`src/rtl/coherence_bus_ctrl_pkg.sv`:
```
// coherence_bus_ctrl_pkg: shared bus FSM states and fixed geometry for the two-core coherence bus controller
package coherence_bus_ctrl_pkg;
  localparam int CPUS = 2;
  localparam int BLKWORDS = 2;
  typedef enum logic [2:0] {IDLE, WB, IF, SNOOP, XFER1, XFER2, RAM1, RAM2} busstate_t;
endpackage

```
`src/rtl/coherence_bus_ctrl_if.sv`:
```
// coherence_bus_ctrl_if: cache-side and RAM-side bus signals of the coherence bus controller
// slave: controller view (cache requests and RAM responses in, waits/data/snoops/RAM commands out)
// master: environment view (caches plus RAM)
interface coherence_bus_ctrl_if;
  import coherence_bus_ctrl_pkg::*;
  logic [CPUS-1:0] iren, iwait, dren, dwen, dwait, cctrans, ccwrite, ccwait, ccinv;
  logic [CPUS-1:0][31:0] iaddr, iload, daddr, dstore, dload, ccsnoopaddr;
  logic ram_ren, ram_wen, ram_wait;
  logic [31:0] ram_addr, ram_store, ram_load;
  modport slave (
    input iren, iaddr, dren, dwen, daddr, dstore, cctrans, ccwrite, ram_load, ram_wait,
    output iwait, iload, dwait, dload, ccwait, ccinv, ccsnoopaddr, ram_ren, ram_wen, ram_addr, ram_store
  );
  modport master (
    output iren, iaddr, dren, dwen, daddr, dstore, cctrans, ccwrite, ram_load, ram_wait,
    input iwait, iload, dwait, dload, ccwait, ccinv, ccsnoopaddr, ram_ren, ram_wen, ram_addr, ram_store
  );
endinterface

```
`src/rtl/coherence_bus_ctrl_rr_arbiter2.sv`:
```
// coherence_bus_ctrl_rr_arbiter2: two-requester round-robin arbiter
// ports: clk, rst_n (async active-low), req[1:0] requests, adv toggles the priority pointer,
//        grant = winning index, any = some request present
module coherence_bus_ctrl_rr_arbiter2 (
  input  logic       clk,
  input  logic       rst_n,
  input  logic [1:0] req,
  input  logic       adv,
  output logic       grant,
  output logic       any
);
  logic ptr;
  assign any = |req;
  // the pointer only matters on a tie; a lone requester always wins
  assign grant = &req ? ptr : req[1];
  always_ff @(posedge clk or negedge rst_n)
    if (!rst_n) ptr <= 1'b0;
    else if (adv) ptr <= ~ptr;
endmodule

```
`src/rtl/coherence_bus_ctrl.sv`:
```
// coherence_bus_ctrl: two-core MSI bus controller arbitrating icache fetches, dcache misses and write-backs onto one RAM port
// ports: clk, rst_n (async active-low), bus (slave modport of coherence_bus_ctrl_if)
module coherence_bus_ctrl
  import coherence_bus_ctrl_pkg::*;
(
  input logic clk,
  input logic rst_n,
  coherence_bus_ctrl_if.slave bus
);
  busstate_t state, state_n;
  logic req, req_n, oth, dgrant, igrant, dany, iany, dadv, iadv;
  logic [1:0] wb, cr;
  assign wb = bus.dwen & ~bus.cctrans;
  assign cr = bus.dren & bus.cctrans;
  assign oth = ~req;
  // plain write-backs and coherent misses share the dcache pointer; write-backs win the class
  coherence_bus_ctrl_rr_arbiter2 u_darb (
    .clk(clk), .rst_n(rst_n), .req(|wb ? wb : cr), .adv(dadv), .grant(dgrant), .any(dany)
  );
  coherence_bus_ctrl_rr_arbiter2 u_iarb (
    .clk(clk), .rst_n(rst_n), .req(bus.iren), .adv(iadv), .grant(igrant), .any(iany)
  );
  always_ff @(posedge clk or negedge rst_n)
    if (!rst_n) begin
      state <= IDLE;
      req <= 1'b0;
    end else begin
      state <= state_n;
      req <= req_n;
    end
  always_comb begin
    state_n = state;
    req_n = req;
    dadv = 1'b0;
    iadv = 1'b0;
    bus.iwait = '1;
    bus.dwait = '1;
    bus.ccwait = '0;
    bus.ccinv = '0;
    bus.ccsnoopaddr = '0;
    bus.iload = '0;
    bus.dload = '0;
    bus.ram_ren = 1'b0;
    bus.ram_wen = 1'b0;
    bus.ram_addr = '0;
    bus.ram_store = '0;
    // the other core stays paused from the snoop until the block has been delivered
    if (state inside {SNOOP, XFER1, XFER2, RAM1, RAM2}) begin
      bus.ccwait[oth] = 1'b1;
      bus.ccsnoopaddr[oth] = bus.daddr[req];
    end
    case (state)
      IDLE: begin
        req_n = (dany || |wb) ? dgrant : igrant;
        state_n = |wb ? WB : dany ? SNOOP : iany ? IF : IDLE;
      end
      WB: begin
        bus.ram_wen = bus.dwen[req];
        bus.ram_addr = bus.daddr[req];
        bus.ram_store = bus.dstore[req];
        bus.dwait[req] = bus.ram_wait;
        if (!bus.dwen[req]) begin
          state_n = IDLE;
          dadv = 1'b1;
        end
      end
      IF: begin
        bus.ram_ren = 1'b1;
        bus.ram_addr = bus.iaddr[req];
        bus.iload[req] = bus.ram_load;
        bus.iwait[req] = bus.ram_wait;
        if (!bus.ram_wait) begin
          state_n = IDLE;
          iadv = 1'b1;
        end
      end
      SNOOP: begin
        bus.ccinv[oth] = bus.ccwrite[req];
        state_n = bus.ccwrite[oth] ? XFER1 : RAM1;
      end
      XFER1, XFER2: begin
        // modified block goes to the requester and to RAM in the same word handshake
        bus.ccinv[oth] = bus.ccwrite[req];
        bus.ram_wen = 1'b1;
        bus.ram_addr = bus.daddr[oth];
        bus.ram_store = bus.dstore[oth];
        bus.dload[req] = bus.dstore[oth];
        bus.dwait = {2{bus.ram_wait}};
        if (!bus.ram_wait) begin
          state_n = state == XFER1 ? XFER2 : IDLE;
          dadv = state == XFER2;
        end
      end
      default: begin
        bus.ram_ren = 1'b1;
        bus.ram_addr = bus.daddr[req];
        bus.dload[req] = bus.ram_load;
        bus.dwait[req] = bus.ram_wait;
        // a requester that drops dren after the first word ends the block early
        if (!bus.ram_wait) begin
          state_n = (state == RAM1 && bus.dren[req]) ? RAM2 : IDLE;
          dadv = !(state == RAM1 && bus.dren[req]);
        end
      end
    endcase
  end
endmodule

```
`src/flat_wrapper.sv`:
```
// flat-port wrapper written by rule: the top's interface ports become plain ports
module coherence_bus_ctrl_flat import coherence_bus_ctrl_pkg::*;
  (clk, rst_n, bus_iren, bus_iaddr, bus_dren, bus_dwen, bus_daddr, bus_dstore, bus_cctrans, bus_ccwrite, bus_ram_load, bus_ram_wait, bus_iwait, bus_iload, bus_dwait, bus_dload, bus_ccwait, bus_ccinv, bus_ccsnoopaddr, bus_ram_ren, bus_ram_wen, bus_ram_addr, bus_ram_store);
  coherence_bus_ctrl_if bus_i ();
  input logic clk;
  input logic rst_n;
  input wire logic [$bits(bus_i.iren)-1:0] bus_iren;
  input wire logic [$bits(bus_i.iaddr)-1:0] bus_iaddr;
  input wire logic [$bits(bus_i.dren)-1:0] bus_dren;
  input wire logic [$bits(bus_i.dwen)-1:0] bus_dwen;
  input wire logic [$bits(bus_i.daddr)-1:0] bus_daddr;
  input wire logic [$bits(bus_i.dstore)-1:0] bus_dstore;
  input wire logic [$bits(bus_i.cctrans)-1:0] bus_cctrans;
  input wire logic [$bits(bus_i.ccwrite)-1:0] bus_ccwrite;
  input wire logic [$bits(bus_i.ram_load)-1:0] bus_ram_load;
  input wire logic [$bits(bus_i.ram_wait)-1:0] bus_ram_wait;
  output wire logic [$bits(bus_i.iwait)-1:0] bus_iwait;
  output wire logic [$bits(bus_i.iload)-1:0] bus_iload;
  output wire logic [$bits(bus_i.dwait)-1:0] bus_dwait;
  output wire logic [$bits(bus_i.dload)-1:0] bus_dload;
  output wire logic [$bits(bus_i.ccwait)-1:0] bus_ccwait;
  output wire logic [$bits(bus_i.ccinv)-1:0] bus_ccinv;
  output wire logic [$bits(bus_i.ccsnoopaddr)-1:0] bus_ccsnoopaddr;
  output wire logic [$bits(bus_i.ram_ren)-1:0] bus_ram_ren;
  output wire logic [$bits(bus_i.ram_wen)-1:0] bus_ram_wen;
  output wire logic [$bits(bus_i.ram_addr)-1:0] bus_ram_addr;
  output wire logic [$bits(bus_i.ram_store)-1:0] bus_ram_store;
  assign bus_i.iren = bus_iren;
  assign bus_i.iaddr = bus_iaddr;
  assign bus_i.dren = bus_dren;
  assign bus_i.dwen = bus_dwen;
  assign bus_i.daddr = bus_daddr;
  assign bus_i.dstore = bus_dstore;
  assign bus_i.cctrans = bus_cctrans;
  assign bus_i.ccwrite = bus_ccwrite;
  assign bus_i.ram_load = bus_ram_load;
  assign bus_i.ram_wait = bus_ram_wait;
  assign bus_iwait = bus_i.iwait;
  assign bus_iload = bus_i.iload;
  assign bus_dwait = bus_i.dwait;
  assign bus_dload = bus_i.dload;
  assign bus_ccwait = bus_i.ccwait;
  assign bus_ccinv = bus_i.ccinv;
  assign bus_ccsnoopaddr = bus_i.ccsnoopaddr;
  assign bus_ram_ren = bus_i.ram_ren;
  assign bus_ram_wen = bus_i.ram_wen;
  assign bus_ram_addr = bus_i.ram_addr;
  assign bus_ram_store = bus_i.ram_store;
  coherence_bus_ctrl u_core (.clk(clk), .rst_n(rst_n), .bus(bus_i));
endmodule
```
`config.mk`:
```
export PLATFORM = ihp-sg13g2
export DESIGN_NAME = coherence_bus_ctrl_flat
export DESIGN_NICKNAME = d
export VERILOG_FILES = /design/src/rtl/coherence_bus_ctrl_pkg.sv /design/src/rtl/coherence_bus_ctrl_if.sv /design/src/rtl/coherence_bus_ctrl_rr_arbiter2.sv /design/src/rtl/coherence_bus_ctrl.sv /design/src/flat_wrapper.sv
export SDC_FILE = /design/constraint.sdc
export NUM_CORES = 1
export LEC_CHECK = 0
export BUFFER_PORTS_ARGS = -buffer_cell sg13g2_buf_2
export CELL_PAD_IN_SITES_DETAIL_PLACEMENT = 0
export CELL_PAD_IN_SITES_GLOBAL_PLACEMENT = 2
export CORE_UTILIZATION = 16
export CTS_BUF_LIST = sg13g2_buf_4 sg13g2_buf_8
export DETAILED_ROUTE_END_ITERATION = 8
export PLACE_DENSITY_LB_ADDON = 0.08
export SYNTH_ARGS = -nofsm -noshare
export SYNTH_HDL_FRONTEND = slang
export SYNTH_SLANG_ARGS = --single-unit
```
`constraint.sdc`:
```
create_clock -name clk -period 1.03 [get_ports clk]
set_input_delay 0.103 -clock clk [delete_from_list [all_inputs] [get_ports clk]]
set_output_delay 0.103 -clock clk [all_outputs]
set_load 0.03 [all_outputs]
```
==> summary.txt, run 1 <==
Status: finished with violations
Failing checks: negative setup slack
CTS tree: done
Flop-to-flop setup slack: -0.06 ns
Total number of vias: 7524
Worst-margin pin slew: 0.2276 ns
Crit end category: output port
Arr. time, crit path: 1.20 ns
Row cnt: 57
Syn Inst Count: 711
Post-Syn Nets: 948
Final setup fails: 268
Max-fanout violation count: 0
Pins Over Slew Limit: 0
Design area: 0.01935 mm²
CTS HTree Levels: 1
Synth cell types: 31
Placement Cell Area: 0.01419 mm²
Antenna violations before repair: 0
Power Density: 1114 mW/mm²
Crit start category: register
Placeable Area: 0.04664 mm²
Worst slew margin: 0.9092
Pre-antenna DRT Iters: 5
IO Pins: 503
Final nets: 1588
Routed length per instance: 35.75 µm
Share of cells above drive strength 1: 0.6123
Routed WL: 48230 µm
Cell family with the largest share of critical-path delay: buffers and inverters
WS Path Type: reg -> out
Final min period: 1.307 ns
Peak supply drop: 21.28 mV
GPL Wtd Cong: 0.6031
DRC viols: 0
#FFs+latches synth: 6
# diodes: 0
CP peak stage delay: 0.19 ns
Final Hold Fails: 0
Critical path, cell by cell: nand2b_2, o21ai_1, buf_8, a21oi_2, buf_8, buf_2, o21ai_1, buf_4
Chip width: 251.9 µm
CTS sink count: 6
Crit path from: u_core.state[2]
Final clock skew: 0.0004060 ns
Reg2reg start: u_core.req
Levels on crit path: 8
Synth Warn #: 1
Post-Syn Area per Cell: 10.59 µm²
F_max: 765.3 MHz
Post-route setup slack: -0.2766 ns
Chip height: 251.9 µm
Global route overflow: 0
Mapped Area: 0.007530 mm²
CTS Root Buffer Type: buf_8
Effective utilization at floorplan: 0.1614
Post-DRT Antenna Nets: 0
First-pass GRT wire length: 65740 µm
Hpwl dp: 42210 µm
Tightest Hold Check Type: in -> async
CP Max Fanout: 4
Reg2reg end: u_core.state[1]
Area growth syn-to-layout: 157.0%
Setup WS pre-CTS: -0.2394 ns
Max Cap Viol: 0
Final Cycle Share: 1.269
Vias in the first global route: 7962
Worst skew pair latency: 0.12 ns
Tapcells: 0
CTS max path bufs: 2
Tot GR Track Use: 0.09293
Sum Neg Setup Slack: -40.13 ns
Drt via density: 5.577
IO Port Bufs: 502
Slowest CP cell: dfrbpq_2
Initial drt markers: 352
Worst path bufs/invs: 4
Final Util: 0.4148
Largest net degree at the start of global routing: 9
Total Power: 21.56 mW
Worst R2R Path Depth: 7
Seq/Total Area, Yosys: 0.03906
Die area: 0.06347 mm²
RSZ-0062 raised after global routing: true
Num CTS Buffers: 3
CP required: 0.93 ns
LEAKAGE: 1977 nW
Reg clk slew, reported paths: 0.02 ns
-- placed cells by master, fill, tap and decap left out, drive strengths merged --
cell type  instances
a21o               4
a21oi             39
a221oi            66
a22oi             99
and2             102
and3              33
buf              722
dfrbpq             6
inv              100
mux2              36
nand2              7
nand2b             4
nand3              3
nand4              2
nor2              16
nor2b             34
nor3              34
nor4               1
o21ai             37
or2                1
or3                1
xnor2              1
xor2               1
-- state kept, by name, summed over array words and instances (netlist names) --
register           flops
u_core.state           3
u_core.req             1
u_core.u_darb.ptr      1
u_core.u_iarb.ptr      1
-- power breakdown --
| part | internal [mW] | total, mW | switching [mW] |
|---|---|---|---|
| clock network | 0.213 | 0.288 | 0.0727 |
| registers | 0.485 | 0.563 | 0.0783 |
| logic | 11.3 | 20.7 | 9.40 |
| total | 12.0 | 21.6 | 9.55 |
-- through the flow --
step                cells  hold slack (ns)
global route         1349           0.2241
finish               1349           0.2213
global placement     1315           0.2739
floorplan             711           0.2000
CTS                  1338           0.2185
detailed placement   1315           0.2767
-- synthesized netlist by cell type --
cell / instances / area [µm²]
nand2b_1: 2 / 18.14
a21o_1: 4 / 50.80
nand2b_2: 2 / 29.03
mux2_1: 36 / 653.2
nor4_1: 1 / 10.89
nand4_1: 2 / 21.77
buf_4: 8 / 116.1
xor2_1: 1 / 14.52
nand2_2: 1 / 10.89
or2_1: 1 / 9.072
buf_2: 40 / 362.9
inv_1: 98 / 533.4
o21ai_1: 37 / 335.7
or3_1: 1 / 12.70
nor2_2: 6 / 65.32
dfrbpq_1: 6 / 293.9
nor3_1: 34 / 308.4
buf_1: 24 / 174.2
nor2b_1: 34 / 308.4
buf_8: 12 / 283.0
a21oi_2: 2 / 29.03
nand3_1: 3 / 27.22
a21oi_1: 37 / 335.7
and2_1: 102 / 925.3
inv_2: 2 / 14.52
and3_1: 33 / 419.1
nand2_1: 6 / 43.55
a221oi_1: 66 / 958.0
a22oi_1: 99 / 1074
xnor2_1: 1 / 14.52
nor2_1: 10 / 72.58
-- timing repair --
action                                  in CTS  in global routing
gates cloned                                 0                  0
pin swaps                                   82                 64
endpoints found under the setup margin     270                269
hold buffers                                 0                  0
setup buffers                               25                 15
resized for setup                          490                124
endpoints found under the hold margin        0                  0
-- logic make-up after synthesis --
kind of cell,after synthesis,share of synthesized area
AND/OR/NAND/NOR,238,0.3033
XOR/XNOR,2,0.003857
multiplexers,36,0.08679
AO/OA/AOI/OAI,245,0.3698
buffers and inverters,184,0.1972
flip-flops,6,0.03906
-- how the worst max path moves through the flow --
stage / slack, ns / to
floorplan: -0.13 / bus_ram_addr[0]
global placement: -0.24 / bus_ram_addr[10]
detailed placement: -0.24 / bus_ram_addr[10]
CTS: -0.28 / bus_ram_addr[9]
global route: -0.35 / bus_ram_addr[10]
finish: -0.28 / bus_ram_addr[3]
-- per-layer routing --
metal   GRT usage  vias to the layer above  routed length [µm]
Metal2     0.2264                     3564               25540
Metal4          0                        4                 903
Metal3     0.1522                      110               21770
Metal1          -                     3846                   -
Metal5          0                        -                  13
-- worst register-to-register path: stages, from the launching register on --
cell      delay, ns
dfrbpq_2       0.22
buf_16         0.11
buf_8          0.08
mux2_2         0.20
buf_1          0.08
nand3_1        0.05
nand4_1        0.11
a21o_1         0.12
-- layout make-up --
type / count / area (µm²)
Fill cell: 2968 / 27290
Sequential cell: 6 / 301.2
Timing Repair Buffer: 719 / 12110
Multi-Input combinational cell: 521 / 6296
Inverter: 100 / 575.2
Clock buffer: 3 / 70.76
Power figures use the tool's default switching activity.
==> run 2, diff against run 1 <==
==> constraint.sdc (replaced) <==
create_clock -name clk -period 1.03 [get_ports clk]
set_input_delay 0.1545 -clock clk [delete_from_list [all_inputs] [get_ports clk]]
set_output_delay 0.1545 -clock clk [all_outputs]
set_load 0.03 [all_outputs]
==> summary.txt, run 2 (synthesis gave the netlist of run 1 again) <==
Power Density: 1111 mW/mm² (-0.25%)
Total number of vias: 7605 (+1.1%)
Area growth syn-to-layout: 168.3%
Chip height: 251.9 µm (unchanged)
Total Power: 22.45 mW (+4.1%)
Routed WL: 49740 µm (+3.1%)
Share of cells above drive strength 1: 0.6232 (+0.01086)
Most common cell after layout, fill and taps aside: buf_8
Final setup fails: 270 (+0.75%)
Reg clk slew, reported paths: 0.02 ns (about the same)
Row cnt: 57 (unchanged)
Effective utilization at floorplan: 0.1614 (unchanged)
Final min period: 1.369 ns (+0.06233 ns)
F_max: 730.5 MHz (-4.6%)
CTS HTree Levels: 1 (unchanged)
Worst-margin pin slew: 0.2435 ns (+0.01588 ns)
Antenna violations before repair: 0 (unchanged)
Arr. time, crit path: 1.21 ns (about the same)
CP Max Fanout: 5 (+1)
Max reg flops: 3 (unchanged)
Sum Neg Setup Slack: -57.90 ns (-17.77 ns)
Final nets: 1603 (+0.94%)
DRC viols: 0 (unchanged)
WS Path Type: reg -> out
Pre-antenna DRT Iters: 4 (-1)
Tightest Hold Check Type: reg -> reg
IO Pins: 503 (unchanged)
Final Hold Fails: 0 (unchanged)
Final clock skew: 0.0002039 ns (-0.0002021 ns)
Initial drt markers: 379 (+7.7%)
Tapcells: 0 (unchanged)
Final Cycle Share: 1.329 (+0.06051)
CTS sink count: 6 (unchanged)
Drt via density: 5.576 (about the same)
Commonest cells after routing, fill and taps aside: 320 x buf_8, 296 x buf_2, 99 x a22oi_1
Chip width: 251.9 µm (unchanged)
Seq. cell area: 301.2 µm² (unchanged)
Failing checks: negative setup slack
Post-route setup slack: -0.3390 ns (-0.06233 ns)
Max Cap Viol: 0 (unchanged)
Worst skew pair latency: 0.12 ns (about the same)
Layout fillers: 2948 (-0.67%)
CTS max path bufs: 2 (unchanged)
CTS Root Buffer Type: buf_8
Peak supply drop: 46.83 mV (+120%)
Crit end category: output port
Max-fanout violation count: 0 (unchanged)
CP required: 0.88 ns (-0.05 ns)
First-pass GRT wire length: 67910 µm (+3.3%)
Largest net degree at the start of global routing: 9 (unchanged)
CTS tree: done
Die area: 0.06347 mm² (unchanged)
Top reg by flops: u_core.state
Hpwl dp: 42530 µm (+0.74%)
Crit start category: register
Multi-input gate area: 0.006325 mm² (+0.46%)
Tot GR Track Use: 0.09623 (+0.003308)
Routed length per instance: 36.46 µm (+2.0%)
LEAKAGE: 1951 nW (-1.3%)
Global route overflow: 0 (unchanged)
Worst slew margin: 0.9029 (-0.006332)
Post-DRT Antenna Nets: 0 (unchanged)
Num CTS Buffers: 3 (unchanged)
IO Port Bufs: 502 (unchanged)
GPL Wtd Cong: 0.6070 (+0.65%)
Placeable Area: 0.04664 mm² (unchanged)
Pins Over Slew Limit: 0 (unchanged)
# diodes: 0 (unchanged)
Status: finished with violations
RSZ-0062 raised after global routing: true
Vias in the first global route: 8203 (+3.0%)
run 2: what timing repair did:
item / CTS / global route
pin swaps: 134 / 75
setup buffers: 29 / 24
gates resized for setup: 592 / 59
setup endpoints to repair: 270 / 270
hold buffers: 0 / 0
run 2: path summary, 6_finish.rpt:
check,cells after the start,start,to,slack (ns)
min,1,u_core.u_darb.ptr,u_core.u_darb.ptr,0.27
max reg2reg,8,u_core.req,u_core.state[1],-0.12
min reg2reg,1,u_core.u_darb.ptr,u_core.u_darb.ptr,0.27
min in group asynchronous,1,rst_n,u_core.state[0],0.28
max,8,u_core.state[2],bus_ram_addr[20],-0.34
max in group asynchronous,1,rst_n,u_core.req,0.73
run 2: per-stage QoR:
step                worst slack, ns  hold slack, ns  std cells  utilization  area [µm²]
finish                      -0.3390          0.2674       1364       0.4331       20200
CTS                         -0.3146          0.2792       1347       0.4197       19570
global route                -0.3907          0.2770       1364       0.4331       20200
global placement            -0.2837          0.2770       1314       0.3093       14420
detailed placement          -0.3793          0.2768       1318       0.3099       14450
floorplan                   -0.1856          0.2515        711            -        8103
run 2: power breakdown:
part	total (mW)	switching [mW]	internal, mW
Sequential	0.561	0.0761	0.485
Clock	0.290	0.0754	0.213
Combinational	21.6	9.63	12.0
run 2: cell type report:
type / count / share of cell area
Sequential cell: 6 / 0.01491
Clock buffer: 3 / 0.003503
Inverter: 100 / 0.02829
Timing Repair Buffer: 734 / 0.6402
Multi-Input combinational cell: 521 / 0.3131
run 2: metal layers:
metal / vias up / routed length (µm) / part of all wire / track usage
Metal1: 3875 / - / - / -
Metal2: 3607 / 26460 / 0.53 / 0.2324
Metal3: 123 / 22230 / 0.45 / 0.1571
Metal4: 0 / 1051 / 0.021 / 0.002677
Metal5: - / 0 / 0 / 0
run 2: worst max-delay path, cell delays in order, from the launching register on:
cell and delay, ns:
dfrbpq_2 0.20, nand2b_2 0.10, o21ai_1 0.08, buf_8 0.11
buf_4 0.09, buf_8 0.08, a221oi_1 0.21, o21ai_1 0.09
buf_2 0.13
==> run 3, diff against run 2 <==
--- a/config.mk
+++ b/config.mk
@@ -5,12 +5,14 @@
 export SDC_FILE = /design/constraint.sdc
 export NUM_CORES = 1
 export LEC_CHECK = 0
+export ABC_CLOCK_PERIOD_IN_PS = 1300
 export BUFFER_PORTS_ARGS = -buffer_cell sg13g2_buf_2
 export CELL_PAD_IN_SITES_DETAIL_PLACEMENT = 0
 export CELL_PAD_IN_SITES_GLOBAL_PLACEMENT = 2
-export CORE_UTILIZATION = 16
+export CORE_UTILIZATION = 18
 export CTS_BUF_LIST = sg13g2_buf_4 sg13g2_buf_8
 export DETAILED_ROUTE_END_ITERATION = 8
+export HOLD_SLACK_MARGIN = 0.12
 export PLACE_DENSITY_LB_ADDON = 0.08
 export SYNTH_ARGS = -nofsm -noshare
 export SYNTH_HDL_FRONTEND = slang
==> constraint.sdc (replaced) <==
create_clock -name clk -period 1.3 [get_ports clk]
set_input_delay 0.195 -clock clk [delete_from_list [all_inputs] [get_ports clk]]
set_output_delay 0.195 -clock clk [all_outputs]
set_load 0.03 [all_outputs]
==> summary.txt, run 3 (synthesis gave the netlist of run 1 again) <==
DR top layer: Metal4
LEAKAGE: 1696 nW (-13%)
Layout fillers: 2766 (-6.2%)
Tightest Hold Check Type: reg -> reg
Share of cells above drive strength 1: 0.5175 (-0.1057)
Final hold slack: 0.2795 ns (+0.01204 ns)
Num CTS Buffers: 3 (unchanged)
Initial drt markers: 324 (-15%)
Power Density: 835.1 mW/mm² (-25%)
WL Metal4: 556 µm (-47%)
CTS max path bufs: 2 (unchanged)
Flop-to-flop setup slack: 0.13 ns (+0.25 ns)
RSZ-0062 raised after global routing: true
Worst path bufs/invs: 4 (unchanged)
Hpwl dp: 41000 µm (-3.6%)
Hold Crit Endpoint: u_core.u_iarb.ptr
Vias in the first global route: 7726 (-5.8%)
Routed WL: 46890 µm (-5.7%)
CTS HTree Levels: 1 (unchanged)
GPL Wtd Cong: 0.6135 (+1.1%)
Worst skew pair latency: 0.12 ns (about the same)
Reg clk slew, reported paths: 0.02 ns (about the same)
Tot GR Track Use: 0.1014 (+0.005151)
Tapcells: 0 (unchanged)
Final nets: 1557 (-2.9%)
CP peak stage delay: 0.18 ns (-0.03 ns)
Pre-antenna DRT Iters: 4 (unchanged)
Reg2reg end: u_core.state[1]
# diodes: 0 (unchanged)
Effective utilization at floorplan: 0.1842 (+0.02281)
Most used cell, CP: o21ai_1
DRC viols: 0 (unchanged)
IO Port Bufs: 502 (unchanged)
Worst R2R Path Depth: 8 (unchanged)
Chip width: 239.5 µm (-4.9%)
Final Hold Fails: 0 (unchanged)
Placeable Area: 0.04087 mm² (-12%)
Sum Neg Setup Slack: -2.981 ns (+54.92 ns)
Most common cell after layout, fill and taps aside: buf_2
Top reg by flops: u_core.state
Max Cap Viol: 0 (unchanged)
Worst slew margin: 0.9168 (+0.01393)
Final min period: 1.390 ns
Largest net degree at the start of global routing: 9 (unchanged)
First-pass GRT wire length: 64520 µm (-5.0%)
Post-route setup slack: -0.09049 ns (+0.2485 ns)
Failing checks: negative setup slack
Arr. time, crit path: 1.20 ns (about the same)
Worst hold stages: 1 (unchanged)
Peak supply drop: 14.48 mV (-69%)
Chip height: 239.5 µm (-4.9%)
Final Cycle Share: 1.070
Post-DRT Antenna Nets: 0 (unchanged)
CTS Root Buffer Type: buf_8
Row cnt: 53 (-7.0%)
Reg2reg start: u_core.req
Antenna violations before repair: 0 (unchanged)
Final setup fails: 131 (-51%)
Final Util: 0.4038 (-0.02925)
IO Pins: 503 (unchanged)
Total number of vias: 7259 (-4.5%)
Status: finished with violations
Worst-margin pin slew: 0.2086 ns (-0.03492 ns)
Final clock skew: 0.003703 ns (+0.003499 ns)
Critical path, cell by cell: nand2b_2, o21ai_1, buf_2, buf_1, buf_8, a221oi_1, o21ai_1, buf_4
Layout Cells excl Fill: 1318 (-3.4%)
Area growth syn-to-layout: 119.2%
Commonest cells after routing, fill and taps aside: 358 x buf_2, 184 x buf_8, 101 x and2_1
CTS tree: done
Pins Over Slew Limit: 0 (unchanged)
Dpl cells: 1284 (-2.6%)
Max reg flops: 3 (unchanged)
Crit start category: register
CP required: 1.11 ns (+0.23 ns)
Cell family with the largest share of critical-path delay: buffers and inverters
Die area: 0.05737 mm² (-9.6%)
Metal2 WL: 25940 µm (-2.0%)
Slowest CP cell: dfrbpq_2
Max-fanout violation count: 0 (unchanged)
CTS sink count: 6 (unchanged)
Routed length per instance: 35.58 µm (-2.4%)
Metal3 wire length: 20390 µm (-8.3%)
CP Max Fanout: 6 (+1)
Crit end category: output port
WS Path Type: reg -> out
Worst min-delay path startpoint: u_core.u_iarb.ptr
F_max: 719.2 MHz
Drt via density: 5.508 (-1.2%)
Global route overflow: 0 (unchanged)
==> run 3: area by class of cell <==
cell class	count	area, µm²	share of cell area
clock buffer	3	70.76	0.004288
inverter	100	555.2	0.03364
multi-input combinational	521	5861	0.3551
sequential	6	299.4	0.01814
timing repair buffer	688	9718	0.5888
==> run 3: how the worst max path moves through the flow <==
| stage | slack (ns) | depth (start not counted) | to | start |
|---|---|---|---|---|
| floorplan | 0.04 | 7 | bus_ram_addr[0] | u_core.state[2] |
| global placement | -0.05 | 7 | bus_ccsnoopaddr[53] | u_core.req |
| detailed placement | -0.10 | 9 | bus_dload[18] | u_core.req |
| CTS | -0.09 | 8 | bus_ram_addr[20] | u_core.state[2] |
| global route | -0.18 | 9 | bus_ram_addr[20] | u_core.state[2] |
| finish | -0.09 | 8 | bus_ram_addr[30] | u_core.state[2] |
==> run 3: stage by stage <==
stage,worst slack (ns),total power [mW],instance area [µm²]
3_3_place_gp,-0.05256,11.20,13310
3_5_place_dp,-0.1019,11.16,13320
2_1_floorplan,0.04387,6.562,7530
6_report,-0.09049,13.78,16500
4_1_cts,-0.08581,12.17,14170
5_1_grt,-0.1769,14.66,16500
==> run 3: power by group <==
part           internal (mW)  total [mW]  switching (mW)
Sequential             0.381       0.443          0.0620
Clock                  0.169       0.230          0.0593
Combinational           6.35        13.1            6.76
==> run 3: repair_timing <==
item                       4_1_cts  5_1_grt
pin swaps                       30       43
setup buffers                   16       20
gates cloned                     0        0
setup endpoints to repair      235      247
hold buffers                     0        0
resized for setup              104      303
==> run 3: metal layers <==
metal   up-vias  global-route usage
Metal1     3780                   -
Metal2     3422              0.2530
Metal3       57              0.1607
Metal4        0            0.001676
Metal5        -                   0
